===== src/rtl/scp_pkg.sv =====
// Shared alert-level encodings for the scp_079 containment path.
// Level enum plus the one-hot {green,yellow,red} constants scp_079 consumes.
package scp_pkg;

    typedef enum logic [1:0] {
        LVL_GREEN    = 2'd0,
        LVL_YELLOW   = 2'd1,
        LVL_RED      = 2'd2,
        LVL_LOCKDOWN = 2'd3
    } level_e;

    // Bit order is {green, yellow, red}.
    localparam logic [2:0] ONEHOT_GREEN  = 3'b100;
    localparam logic [2:0] ONEHOT_YELLOW = 3'b010;
    localparam logic [2:0] ONEHOT_RED    = 3'b001;

    // LOCKDOWN shows as red on the one-hot lines.
    function automatic logic [2:0] level_onehot(level_e lvl);
        logic [2:0] oh;
        case (lvl)
            LVL_GREEN:  oh = ONEHOT_GREEN;
            LVL_YELLOW: oh = ONEHOT_YELLOW;
            default:    oh = ONEHOT_RED;
        endcase
        return oh;
    endfunction

endpackage


===== src/rtl/threat_score.sv =====
// Saturating threat score with idle-time decay.
// Ports: clock, reset, threat_in, threat_wt[1:0], clear_in -> score.
module threat_score
    import scp_pkg::*;
#(
    parameter int SCORE_W   = 4,
    parameter int DECAY_CYC = 5
) (
    input  logic               clock,
    input  logic               reset,
    input  logic               threat_in,
    input  logic [1:0]         threat_wt,
    input  logic               clear_in,
    output logic [SCORE_W-1:0] score
);

    localparam int DW = $clog2(DECAY_CYC + 1);

    logic [SCORE_W-1:0] score_q, score_d;
    logic [DW-1:0]      decay_q, decay_d;
    logic [SCORE_W:0]   sum;

    always_comb begin
        // One extra bit so the add can be clamped instead of wrapping.
        sum     = {1'b0, score_q} + (SCORE_W+1)'(threat_wt);
        score_d = score_q;
        decay_d = decay_q;
        if (clear_in) begin
            score_d = '0;
            decay_d = '0;
        end else if (threat_in) begin
            score_d = sum[SCORE_W] ? '1 : sum[SCORE_W-1:0];
            decay_d = '0;
        end else if (decay_q == DW'(DECAY_CYC - 1)) begin
            if (score_q != '0) begin
                score_d = score_q - SCORE_W'(1);
            end
            decay_d = '0;
        end else begin
            decay_d = decay_q + DW'(1);
        end
    end

    always_ff @(posedge clock) begin
        if (reset) begin
            score_q <= '0;
            decay_q <= '0;
        end else begin
            score_q <= score_d;
            decay_q <= decay_d;
        end
    end

    assign score = score_q;

endmodule


===== src/rtl/alert_level_ctrl.sv =====
// Alert level controller: threat score to one-hot alert level with lockdown.
// Ports: clock, reset, threat_in, threat_wt, lockdown_in, clear_in ->
//        green, yellow, red, lockdown, level[1:0], score.
module alert_level_ctrl
    import scp_pkg::*;
#(
    parameter int SCORE_W   = 4,
    parameter int YELLOW_TH = 4,
    parameter int RED_TH    = 10,
    parameter int DECAY_CYC = 5,
    parameter int HOLD_CYC  = 8
) (
    input  logic               clock,
    input  logic               reset,
    input  logic               threat_in,
    input  logic [1:0]         threat_wt,
    input  logic               lockdown_in,
    input  logic               clear_in,
    output logic               green,
    output logic               yellow,
    output logic               red,
    output logic               lockdown,
    output logic [1:0]         level,
    output logic [SCORE_W-1:0] score
);

    localparam int HW = $clog2(HOLD_CYC + 1);

    logic [SCORE_W-1:0] score_w;
    level_e             state_q, state_d, target;
    logic [HW-1:0]      hold_q, hold_d;
    logic               green_q, yellow_q, red_q, lock_q;

    threat_score #(
        .SCORE_W  (SCORE_W),
        .DECAY_CYC(DECAY_CYC)
    ) u_score (
        .clock    (clock),
        .reset    (reset),
        .threat_in(threat_in),
        .threat_wt(threat_wt),
        .clear_in (clear_in),
        .score    (score_w)
    );

    always_comb begin
        if (score_w >= SCORE_W'(RED_TH)) begin
            target = LVL_RED;
        end else if (score_w >= SCORE_W'(YELLOW_TH)) begin
            target = LVL_YELLOW;
        end else begin
            target = LVL_GREEN;
        end
    end

    // Escalate at once; de-escalate one level per full hold period.
    always_comb begin
        state_d = state_q;
        hold_d  = '0;
        if (state_q == LVL_LOCKDOWN) begin
            if (clear_in && !lockdown_in) begin
                state_d = LVL_GREEN;
            end
        end else if (lockdown_in) begin
            state_d = LVL_LOCKDOWN;
        end else if (target > state_q) begin
            state_d = target;
        end else if (target < state_q) begin
            if (hold_q == HW'(HOLD_CYC - 1)) begin
                state_d = level_e'(state_q - 2'd1);
            end else begin
                hold_d = hold_q + HW'(1);
            end
        end
    end

    always_ff @(posedge clock) begin
        if (reset) begin
            state_q  <= LVL_GREEN;
            hold_q   <= '0;
            green_q  <= 1'b1;
            yellow_q <= 1'b0;
            red_q    <= 1'b0;
            lock_q   <= 1'b0;
        end else begin
            state_q <= state_d;
            hold_q  <= hold_d;
            {green_q, yellow_q, red_q} <= level_onehot(state_d);
            lock_q  <= (state_d == LVL_LOCKDOWN);
        end
    end

    assign green    = green_q;
    assign yellow   = yellow_q;
    assign red      = red_q;
    assign lockdown = lock_q;
    assign level    = state_q;
    assign score    = score_w;

endmodule


===== config.mk =====
export PLATFORM = ihp-sg13g2
export DESIGN_NAME = alert_level_ctrl
export DESIGN_NICKNAME = d
export VERILOG_FILES = /design/src/rtl/scp_pkg.sv /design/src/rtl/threat_score.sv /design/src/rtl/alert_level_ctrl.sv
export SDC_FILE = /design/constraint.sdc
export NUM_CORES = 1
export LEC_CHECK = 0
export BUFFER_PORTS_ARGS = -buffer_cell sg13g2_buf_2
export CORE_AREA = 22 22 85 88
export CTS_BUF_LIST = sg13g2_buf_16
export CTS_CLUSTER_SIZE = 5
export DETAILED_ROUTE_END_ITERATION = 6
export DIE_AREA = 0 0 107 110
export PLACE_DENSITY_LB_ADDON = 0.2
export SETUP_SLACK_MARGIN = 0.1
export SLEW_MARGIN = 0
export SYNTH_ARGS = -nofsm -noshare
export SYNTH_HDL_FRONTEND = slang
export SYNTH_SLANG_ARGS = --single-unit
export TNS_END_PERCENT = 10

===== constraint.sdc =====
create_clock -name clock -period 2.22 [get_ports clock]
set_clock_uncertainty 0.15 [all_clocks]
set_input_delay 0.111 -clock clock [delete_from_list [all_inputs] [get_ports clock]]
set_output_delay 0.111 -clock clock [all_outputs]
set_load 0.01 [all_outputs]

==> results.txt, run 1 <==
Yosys reg bits: 16
Initial core utilization: 41.9%
P per Cell Area: 408 mW/mm^2
Clock Power Share: 47.9%
DR WL Metal4: 60 um
DR WL/cell: 19.7 um
Reg2reg end: level[0]$_SDFF_PP0_
Hold buffers post-CTS: 1
Share of cells above drive strength 1: 16.3%
Wire length on Metal3: 1190 um
Max_cap viols: 0
CP Class: register to register
Remaining DRCs: 0
Critical Path RT: 2060 ps
Max-fanout violation count: 0
Critical-path maximum fanout: 8
Fillcell total: 234
# Post-CTS Setup Buffers: 0
Highest Clock Rate: 797 MHz
Hold crit path type: input pin to register
Pins Over Slew Limit: 0
Most frequent cells in the layout: dfrbpq_1, tiehi, buf_2
First-pass GRT wire length: 4580 um
Cells along the critical path: buf_1 > nor2b_1 > nand4_1 > a21oi_1 > nor4_2 > a221oi_1
FF-to-FF path depth: 6
RSZ-0062 raised after global routing: no
DR vias: 850
Num tapcells: 0
Post-layout instance count excluding filler cells: 147
RR Startpoint: level[1]$_SDFF_PP0_
Number of vias per cell: 5.78
Max Buffers Root-to-Sink: 2
Core ar.: 0.00404 mm^2
Metal2 Wirelength: 1640 um
Fin. Hold Viols: 0
Io pins: 17
Antenna Diode Count: 0
Reg clk slew, reported paths: 20 ps
CTS tree: done
Die X: 107 um
Final period util: 56.5%
Post-Synthesis Cells: 110
P_int: 0.754 mW
Synth-to-Final Area Change: 28.8%
Slowest CP cell: dfrbpq_1
Setup slack after layout: 966 ps
Min Hold Slack: 15.1 ps
Post-CTS resize count: 0
Worst Path Arrival: 1090 ps
Clock sinks: 16
Hold path cells: 3
Register area: 784 um^2
DP Cell Count: 141
Crit path max-delay family: simple AND/OR/NAND/NOR gates
Skew-Pair Late Insertion Delay: 130 ps
H-tree depth: 2
Outcome: finished, final reports clean
Psw: 0.135 mW
Final setup viols: 0
Hold_sp: lockdown_in
Antenna Violating Nets Remaining: 0
Multi-input logic area: 820 um^2
Gate power share: 6.1%
Crit-path max cell delay: 200 ps
Vias in the first global route: 824
Root Driver: buf_16
Largest net degree at the start of global routing: 9
Max Used Layer: Metal4
Worst slew pin tran: 227 ps
Nets: 156
Drt total wl: 2900 um
Antenna violations before repair: 0
Place WS: 961 ps
Sw Ratio: 15.2%
Seq/Total Area, Yosys: 46.4%
WP buf/inv: 1
Gpl congestion: 0.482
Port Buf Inserts: 16
Gr usage total: 3.71%
DR iter-0 viols: 29
Mapped cell area: 0.00169 mm^2
Static Leak: 127 nW
Num CTS Buffers: 5
Peak supply drop: 3.50 mV
Total Negative Setup Slacks: 0 ps
R2R Setup Slk: 970 ps
Die ar.: 0.0118 mm^2
Hold Path End: lockdown$_SDFF_PP0_
YS warnings: 1
FP Rows: 17
First drt pass iteration count: 4
Detail Placement HPWL: 2270 um
Syn avg cell area: 15.4 um^2
Ys flop type: dfrbpq_1
Total gr overflow: 0
Worst setup SP type: register
CP endpoint kind: register
Unique masters post-synth: 28
Sequential fraction of design power: 46.0%
Post-layout min period: 1250 ps
Slew HR: 91.0%
Die Ht: 110 um
synthesized netlist by cell type, types with 2 or more instances:
cell type,count,area [um^2]
a221oi_1,5,72.6
nor4_1,3,32.7
nor2b_2,2,25.4
buf_1,2,14.5
xnor2_1,4,58.1
buf_2,2,18.1
dfrbpq_1,16,784
nand3b_1,2,25.4
nor2b_1,4,36.3
and2_1,4,36.3
nor2_1,13,94.3
o21ai_1,10,90.7
nor3_1,6,54.4
nand3_1,3,27.2
inv_1,6,32.7
a21oi_1,8,72.6
nand2_1,4,29.0
nand2b_1,5,45.4
and3_1,2,25.4
per-layer routing:
layer | vias to the layer above | GRT usage (%)
Metal1 | 459 | -
Metal2 | 369 | 9.48
Metal3 | 22 | 5.76
Metal4 | 0 | 0
Metal5 | - | 0
power groups by stage:
stage / clock (mW) / combinational (mW) / sequential (mW)
2_1_floorplan: 0 / 0.0328 / 0.413
3_3_place_gp: 0 / 0.0523 / 0.412
3_5_place_dp: 0 / 0.0531 / 0.412
4_1_cts: 0.433 / 0.0543 / 0.409
5_1_grt: 0.442 / 0.0613 / 0.410
6_report: 0.426 / 0.0541 / 0.409
per-stage QoR:
stage | util, % | cell area, um^2 | total power, mW
2_1_floorplan | - | 1800 | 0.446
3_3_place_gp | 47.9 | 1930 | 0.464
3_5_place_dp | 47.9 | 1930 | 0.465
4_1_cts | 53.9 | 2180 | 0.896
5_1_grt | 53.9 | 2180 | 0.914
6_report | 53.9 | 2180 | 0.889
worst min-delay path, delay by kind of cell:
family	cells	cell delay, ps
compound gates	1	50
simple gates	1	30
buf+inv	1	70
registers in the layout, indices dropped and copies added (netlist names):
name	flops
yellow	1
u_score.decay_q	3
level	2
lockdown	1
hold_q	4
u_score.score	4
green	1
cell type report:
| class | instances | area share [%] |
|---|---|---|
| multi-input cells | 82 | 37.7 |
| clock buffers | 5 | 10.4 |
| flip-flops and latches | 16 | 36.0 |
| repair buffers | 22 | 9.08 |
| tie cells | 16 | 5.33 |
| inverters | 6 | 1.50 |
worst max path at each step:
stage	from	to	depth (start not counted)
after floorplan	u_score.score[0]$_SDFFE_PP0P_	u_score.score[1]$_SDFFE_PP0P_	5
after global placement	level[1]$_SDFF_PP0_	level[0]$_SDFF_PP0_	6
after detailed placement	level[1]$_SDFF_PP0_	level[0]$_SDFF_PP0_	6
after CTS	level[1]$_SDFF_PP0_	level[0]$_SDFF_PP0_	6
after global routing	level[1]$_SDFF_PP0_	level[0]$_SDFF_PP0_	6
final	level[1]$_SDFF_PP0_	level[0]$_SDFF_PP0_	6
cells by family (layout without fill, tap and decap cells):
| family | count (synthesis) | in the layout | synth area share [%] |
|---|---|---|---|
| AOI/OAI and AO/OA | 24 | 24 | 14.6 |
| DFF | 16 | 16 | 46.4 |
| and+or+nand+nor | 54 | 54 | 30.5 |
| xor gates and xnor gates | 4 | 4 | 3.43 |
| buffers and inverters | 11 | 33 | 4.72 |
| other | 1 | 16 | 0.429 |
Power figures use the tool's default switching activity.
==> run 2: changes to the inputs <==
Settings changed: ABC_AREA set to 1.
Clock period 2.22 ns to 1.1 ns, I/O delays scaled along.
==> results.txt, run 2 <==
Outcome: complete, but fails checks
Violated checks: setup timing
Largest net degree at the start of global routing: 7 (-2)
Design area: 0.00242 mm^2 (+11%)
WP buf/inv: 2 (+1)
Hold crit path type: input pin to register
Unique masters post-synth: 23 (-18%)
Final setup viols: 9 (+9)
Crit path max-delay family: simple AND/OR/NAND/NOR gates
Synth top area cells: dfrbpq_1, nand2_1, inv_1, nor2_1, a21oi_1
Max-fanout violation count: 0 (unchanged)
Fillcell total: 238 (+1.7%)
Reg clk slew, reported paths: 20 ps (about the same)
Post-layout power: 1.87 mW (+110%)
Mapped cell area: 0.00161 mm^2 (-4.7%)
Drt total wl: 3100 um (+7.2%)
Remaining DRCs: 0 (unchanged)
Vias in the first global route: 919 (+12%)
CP endpoint kind: register
First drt pass iteration count: 4 (unchanged)
CTS tree: done
Mux contribution to synthesized area: 0% (unchanged)
Highest Clock Rate: 875 MHz (+9.7%)
Pins Over Slew Limit: 0 (unchanged)
Crit path from: hold_q[1]$_SDFF_PP0_
Count leader, synth: nand2_1
DP Cell Count: 167 (+18%)
Worst slew pin tran: 151 ps (-75.1 ps)
Crit-path max cell delay: 180 ps (-20 ps)
Critical-path maximum fanout: 4 (-4)
Slew HR: 94.0% (+3.0 points)
RSZ-0062 raised after global routing: yes
Number of vias per cell: 4.84 (-16%)
Yosys reg bits: 16 (unchanged)
YS warnings: 1 (unchanged)
First-pass GRT wire length: 5230 um (+14%)
Post-layout min period: 1140 ps (-111 ps)
DR iter-0 viols: 43 (+48%)
Hold Path End: lockdown$_SDFF_PP0_
Die Ht: 110 um (unchanged)
Slowest CP cell: dfrbpq_2
Num CTS Buffers: 5 (unchanged)
Top cell by count, worst path: nand2_2
Antenna Violating Nets Remaining: 0 (unchanged)
Antenna Diode Count: 0 (unchanged)
DR WL Metal4: 87 um (+45%)
Stages on worst setup path: 13 (+7)
CP Class: register to register
R2R Setup Slk: -40 ps (-1010 ps)
Worst setup SP type: register
Simple-Gate Fraction of Synth Area: 29.4% (-1.1 points)
Root Driver: buf_16
Die X: 107 um (unchanged)
Top-area cell type share of the netlist area: 48.6% (+2.3 points)
Wire length on Metal3: 1160 um (-3.0%)
Clock sinks: 16 (unchanged)
Worst Path Arrival: 1010 ps (-80 ps)
RR Startpoint: hold_q[1]$_SDFF_PP0_
Setup slack after layout: -43.4 ps (-1010 ps)
Max Buffers Root-to-Sink: 2 (unchanged)
Hold path cells: 4 (+1)
DP Area: 0.00202 mm^2 (+4.6%)
Static Leak: 113 nW (-12%)
Commonest cells post-synth: nand2_1, inv_1, dfrbpq_1, nor2_1, a21oi_1
DR vias: 886 (+4.2%)
Share of cells above drive strength 1: 29.0% (+13 points)
Gpl congestion: 0.485 (+0.71%)
Metal2 Wirelength: 1860 um (+13%)
Reg2reg end: green$_SDFF_PP1_
Initial core utilization: 39.9% (-2.0 points)
Fin. Hold Viols: 0 (unchanged)
Io pins: 17 (unchanged)
FF-to-FF path depth: 13 (+7)
Synthesized-area fraction occupied by xor and xnor cells: 3.60% (+0.17 points)
Total gr overflow: 0 (unchanged)
Seq/Total Area, Yosys: 48.6% (+2.3 points)
Final period util: 104% (+47 points)
Antenna violations before repair: 0 (unchanged)
Most frequent cells in the layout: buf_1, inv_1, buf_2
Nets: 189 (+21%)
Area fraction in compound gates after synthesis: 10.2% (-4.3 points)
Finished Core Util: 59.9% (+6.0 points)
FP Rows: 17 (unchanged)
Synth-to-Final Area Change: 50.2%
Core ar.: 0.00404 mm^2 (unchanged)
Gr usage total: 4.17% (+0.46 points)
Post-Synthesis Cells: 115 (+4.5%)
Peak supply drop: 3.92 mV (+12%)
Synth area leader: dfrbpq_1
Syn avg cell area: 14.0 um^2 (-8.9%)
Place WS: -70.8 ps (-1030 ps)
Cells along the critical path: nand2_2 > inv_4 > nand2_2 > nor2_2 > buf_1 > nand2_1 > nand2_1 > nand2_1 > nand2_2 > nand2_2 > nand2_2 > nand2b_1 > nand2_1
H-tree depth: 2 (unchanged)
Num tapcells: 0 (unchanged)
Port Buf Inserts: 16 (unchanged)
Ys flop type: dfrbpq_1
DR WL/cell: 17.0 um (-14%)
Hold_sp: reset
Leading cell type in the layout, fill and taps excluded: buf_1
Die ar.: 0.0118 mm^2 (unchanged)
P per Cell Area: 772 mW/mm^2 (+89%)
Critical Path RT: 960 ps (-1100 ps)
Skew-Pair Late Insertion Delay: 130 ps (about the same)
Largest family of logic cells by synthesized area: simple AND/OR/NAND/NOR gates
Max_cap viols: 0 (unchanged)
Post-layout instance count excluding filler cells: 183 (+24%)
Detail Placement HPWL: 2350 um (+3.3%)
run 2: changes by cell type after synthesis, moves of 4 or more:
cell	before	now
a221oi_1	5	1
and2_1	4	0
inv_1	6	18
xnor2_1	4	0
o21ai_1	10	5
xor2_1	0	4
nand2_2	0	5
nand2_1	4	23
run 2: area by class of cell:
type / count / area [um^2] / share of cell area (%)
Tie cell: 16 / 116 / 4.80
Clock buffer: 5 / 227 / 9.37
Multi-Input combinational cell: 77 / 766 / 31.6
Timing Repair Buffer: 46 / 386 / 16.0
Clock inverter: 3 / 16.3 / 0.675
Sequential cell: 16 / 793 / 32.8
Inverter: 20 / 116 / 4.80
run 2: per-layer routing:
layer	part of all wire [%]	global-route usage [%]	vias up
Metal5	0	0	-
Metal4	2.8	0	0
Metal3	37	5.70	19
Metal2	60	11.6	373
Metal1	-	-	494
run 2: power by group:
part	switching (mW)	internal, mW
sequential	0.00968	0.821
clock	0.211	0.668
combinational	0.0884	0.0701
run 2: logic make-up after synthesis:
logic type / Yosys count
simple gates: 56
buf+inv: 21
compound gates: 17
flops: 16
xor+xnor: 4
other cells: 1
run 2: how the worst max path moves through the flow:
stage | to | slack [ps]
final | green$_SDFF_PP1_ | -40
after global placement | u_score.score[1]$_SDFFE_PP0P_ | -40
after global routing | u_score.score[1]$_SDFFE_PP0P_ | -160
after floorplan | u_score.score[1]$_SDFFE_PP0P_ | -8
after detailed placement | u_score.score[1]$_SDFFE_PP0P_ | -70
after CTS | u_score.score[1]$_SDFFE_PP0P_ | -50
run 2: metrics by stage:
| step | hold slack (ps) | TNS [ps] |
|---|---|---|
| 6_report | 17.3 | -174 |
| 5_1_grt | 17.3 | -1180 |
| 4_1_cts | 2.55 | -264 |
| 3_5_place_dp | 43.5 | -320 |
| 3_3_place_gp | 43.9 | -143 |
| 2_1_floorplan | -42.3 | -8.13 |
run 2: what timing repair did:
action,4_1_cts,5_1_grt
hold buffers,2,0
endpoints found under the setup margin,13,15
setup buffers,6,0
resized for setup,10,8
pin swaps,8,5
endpoints found under the hold margin,2,0
run 2: worst min-delay path, cell delays in order:
cell     delay (ps)
buf_2            60
inv_1            50
nand2_1          60
a21oi_1          30
==> run 3: changes to the inputs <==
Settings changed: SKIP_CTS_REPAIR_TIMING set to 1.
==> results.txt, run 3 (synthesis gave the netlist of run 2 again) <==
R2R Setup Slk: -70 ps (-30 ps)
Detail Placement HPWL: 2350 um (unchanged)
Initial core utilization: 39.9% (unchanged)
DP Cell Count: 167 (unchanged)
CP endpoint kind: register
Final period util: 106% (+2.4 points)
Hold crit path type: input pin to register
Io pins: 17 (unchanged)
Share of cells above drive strength 1: 27.1% (-1.9 points)
Max Buffers Root-to-Sink: 2 (unchanged)
RR Startpoint: hold_q[0]$_SDFF_PP0_
Max_cap viols: 0 (unchanged)
Critical-path maximum fanout: 4 (unchanged)
Root Driver: buf_16
Outcome: complete, but fails checks
Skew-Pair Late Insertion Delay: 130 ps (about the same)
Num CTS Buffers: 5 (unchanged)
RSZ-0062 raised after global routing: yes
Most frequent cells in the layout: buf_1, nand2_1, inv_1
Antenna violations before repair: 0 (unchanged)
FF-to-FF path depth: 11 (-2)
Port Buf Inserts: 16 (unchanged)
First-pass GRT wire length: 4870 um (-7.0%)
Highest Clock Rate: 855 MHz (-2.2%)
Antenna Violating Nets Remaining: 0 (unchanged)
DR vias: 880 (-0.68%)
Post-layout min period: 1170 ps (+26.2 ps)
Violated checks: setup timing
Place WS: -70.8 ps (unchanged)
Antenna Diode Count: 0 (unchanged)
Worst Path Arrival: 1030 ps (+20 ps)
Static Leak: 112 nW (-0.31%)
Core ar.: 0.00404 mm^2 (unchanged)
DR iter-0 viols: 41 (-4.7%)
Reg2reg end: green$_SDFF_PP1_
Reg clk slew, reported paths: 20 ps (about the same)
Crit path from: hold_q[0]$_SDFF_PP0_
Remaining DRCs: 0 (unchanged)
Max-fanout violation count: 0 (unchanged)
Post-layout instance count excluding filler cells: 181 (-1.1%)
CTS tree: done
DR WL Metal4: 81 um (-6.9%)
Final setup viols: 9 (unchanged)
Synth-to-Final Area Change: 48.4%
Worst setup SP type: register
Gpl congestion: 0.485 (unchanged)
Vias in the first global route: 876 (-4.7%)
Die X: 107 um (unchanged)
Metal2 Wirelength: 1800 um (-3.3%)
H-tree depth: 2 (unchanged)
FP Rows: 17 (unchanged)
Nets: 187 (-1.1%)
Clock sinks: 16 (unchanged)
Pins Over Slew Limit: 0 (unchanged)
Critical Path RT: 960 ps (about the same)
Die Ht: 110 um (unchanged)
Largest net degree at the start of global routing: 7 (unchanged)
Worst slew pin tran: 157 ps (+5.18 ps)
Die ar.: 0.0118 mm^2 (unchanged)
Setup slack after layout: -69.6 ps (-26.2 ps)
Wire length on Metal3: 1150 um (-0.43%)
Gr usage total: 3.92% (-0.25 points)
Slew HR: 93.8% (-0.21 points)
DR WL/cell: 16.7 um (-1.3%)
Drt total wl: 3030 um (-2.4%)
CP Class: register to register
Number of vias per cell: 4.86 (+0.42%)
Worst Setup EP: green$_SDFF_PP1_
Total gr overflow: 0 (unchanged)
First drt pass iteration count: 4 (unchanged)
Num tapcells: 0 (unchanged)
Fin. Hold Viols: 0 (unchanged)
Total Negative Setup Slacks: -340 ps (-166 ps)
P per Cell Area: 780 mW/mm^2 (+1.0%)
Post-layout power: 1.87 mW (-0.20%)
Peak supply drop: 3.65 mV (-6.8%)
Leading cell type in the layout, fill and taps excluded: buf_1
## run 3: cell types whose count changed in the layout (fill, tap and decap cells not counted), sizes merged
| cell | previous run | this run |
|---|---|---|
| buf | 49 | 47 |
## run 3: where the power goes
part           internal (mW)  total (mW)  switching [mW]
Clock                  0.668       0.881           0.213
Sequential             0.820       0.830         0.00991
Combinational         0.0679       0.154          0.0860
Total                   1.56        1.87           0.309
## run 3: critical path: stages (launching register included)
cell and delay, ps:
dfrbpq_1 180, nand2_2 70, inv_4 30, nand2_2 50, nor2_2 80, nand4_1 140
nand2_1 70, nand2_1 60, nand2_1 50, nand2_2 80, nand2b_1 50, nand2_1 50
## run 3: how the worst min path moves through the flow
stage	startpoint	end	slack, ps	cells after the start
floorplan	reset	level[0]$_SDFF_PP0_	-40	1
global placement	reset	level[0]$_SDFF_PP0_	40	2
detailed placement	reset	level[0]$_SDFF_PP0_	40	2
CTS	reset	level[0]$_SDFF_PP0_	-100	2
global route	reset	lockdown$_SDFF_PP0_	20	4
finish	reset	lockdown$_SDFF_PP0_	10	4
## run 3: layout make-up
| cell class | count | area (um^2) |
|---|---|---|
| clock buffer | 5 | 227 |
| clock inverter | 3 | 16.3 |
| fill | 246 | 1650 |
| inverter | 20 | 118 |
| multi-input combinational | 77 | 753 |
| sequential | 16 | 791 |
| tie | 16 | 116 |
| timing repair buffer | 44 | 370 |
## run 3: metrics by stage
stage	util, %	area, um^2	hold WS, ps
final	59.2	2390	13.0
after floorplan	-	1720	-42.3
after global routing	59.2	2390	17.7
after detailed placement	50.1	2020	43.5
after CTS	56.1	2270	-99.5
after global placement	50.1	2020	43.9
## run 3: layer usage
layer	track usage (%)	share of wire, %
Metal2	10.8	59
Metal3	5.38	38
Metal4	0.123	2.7
Metal5	0	0
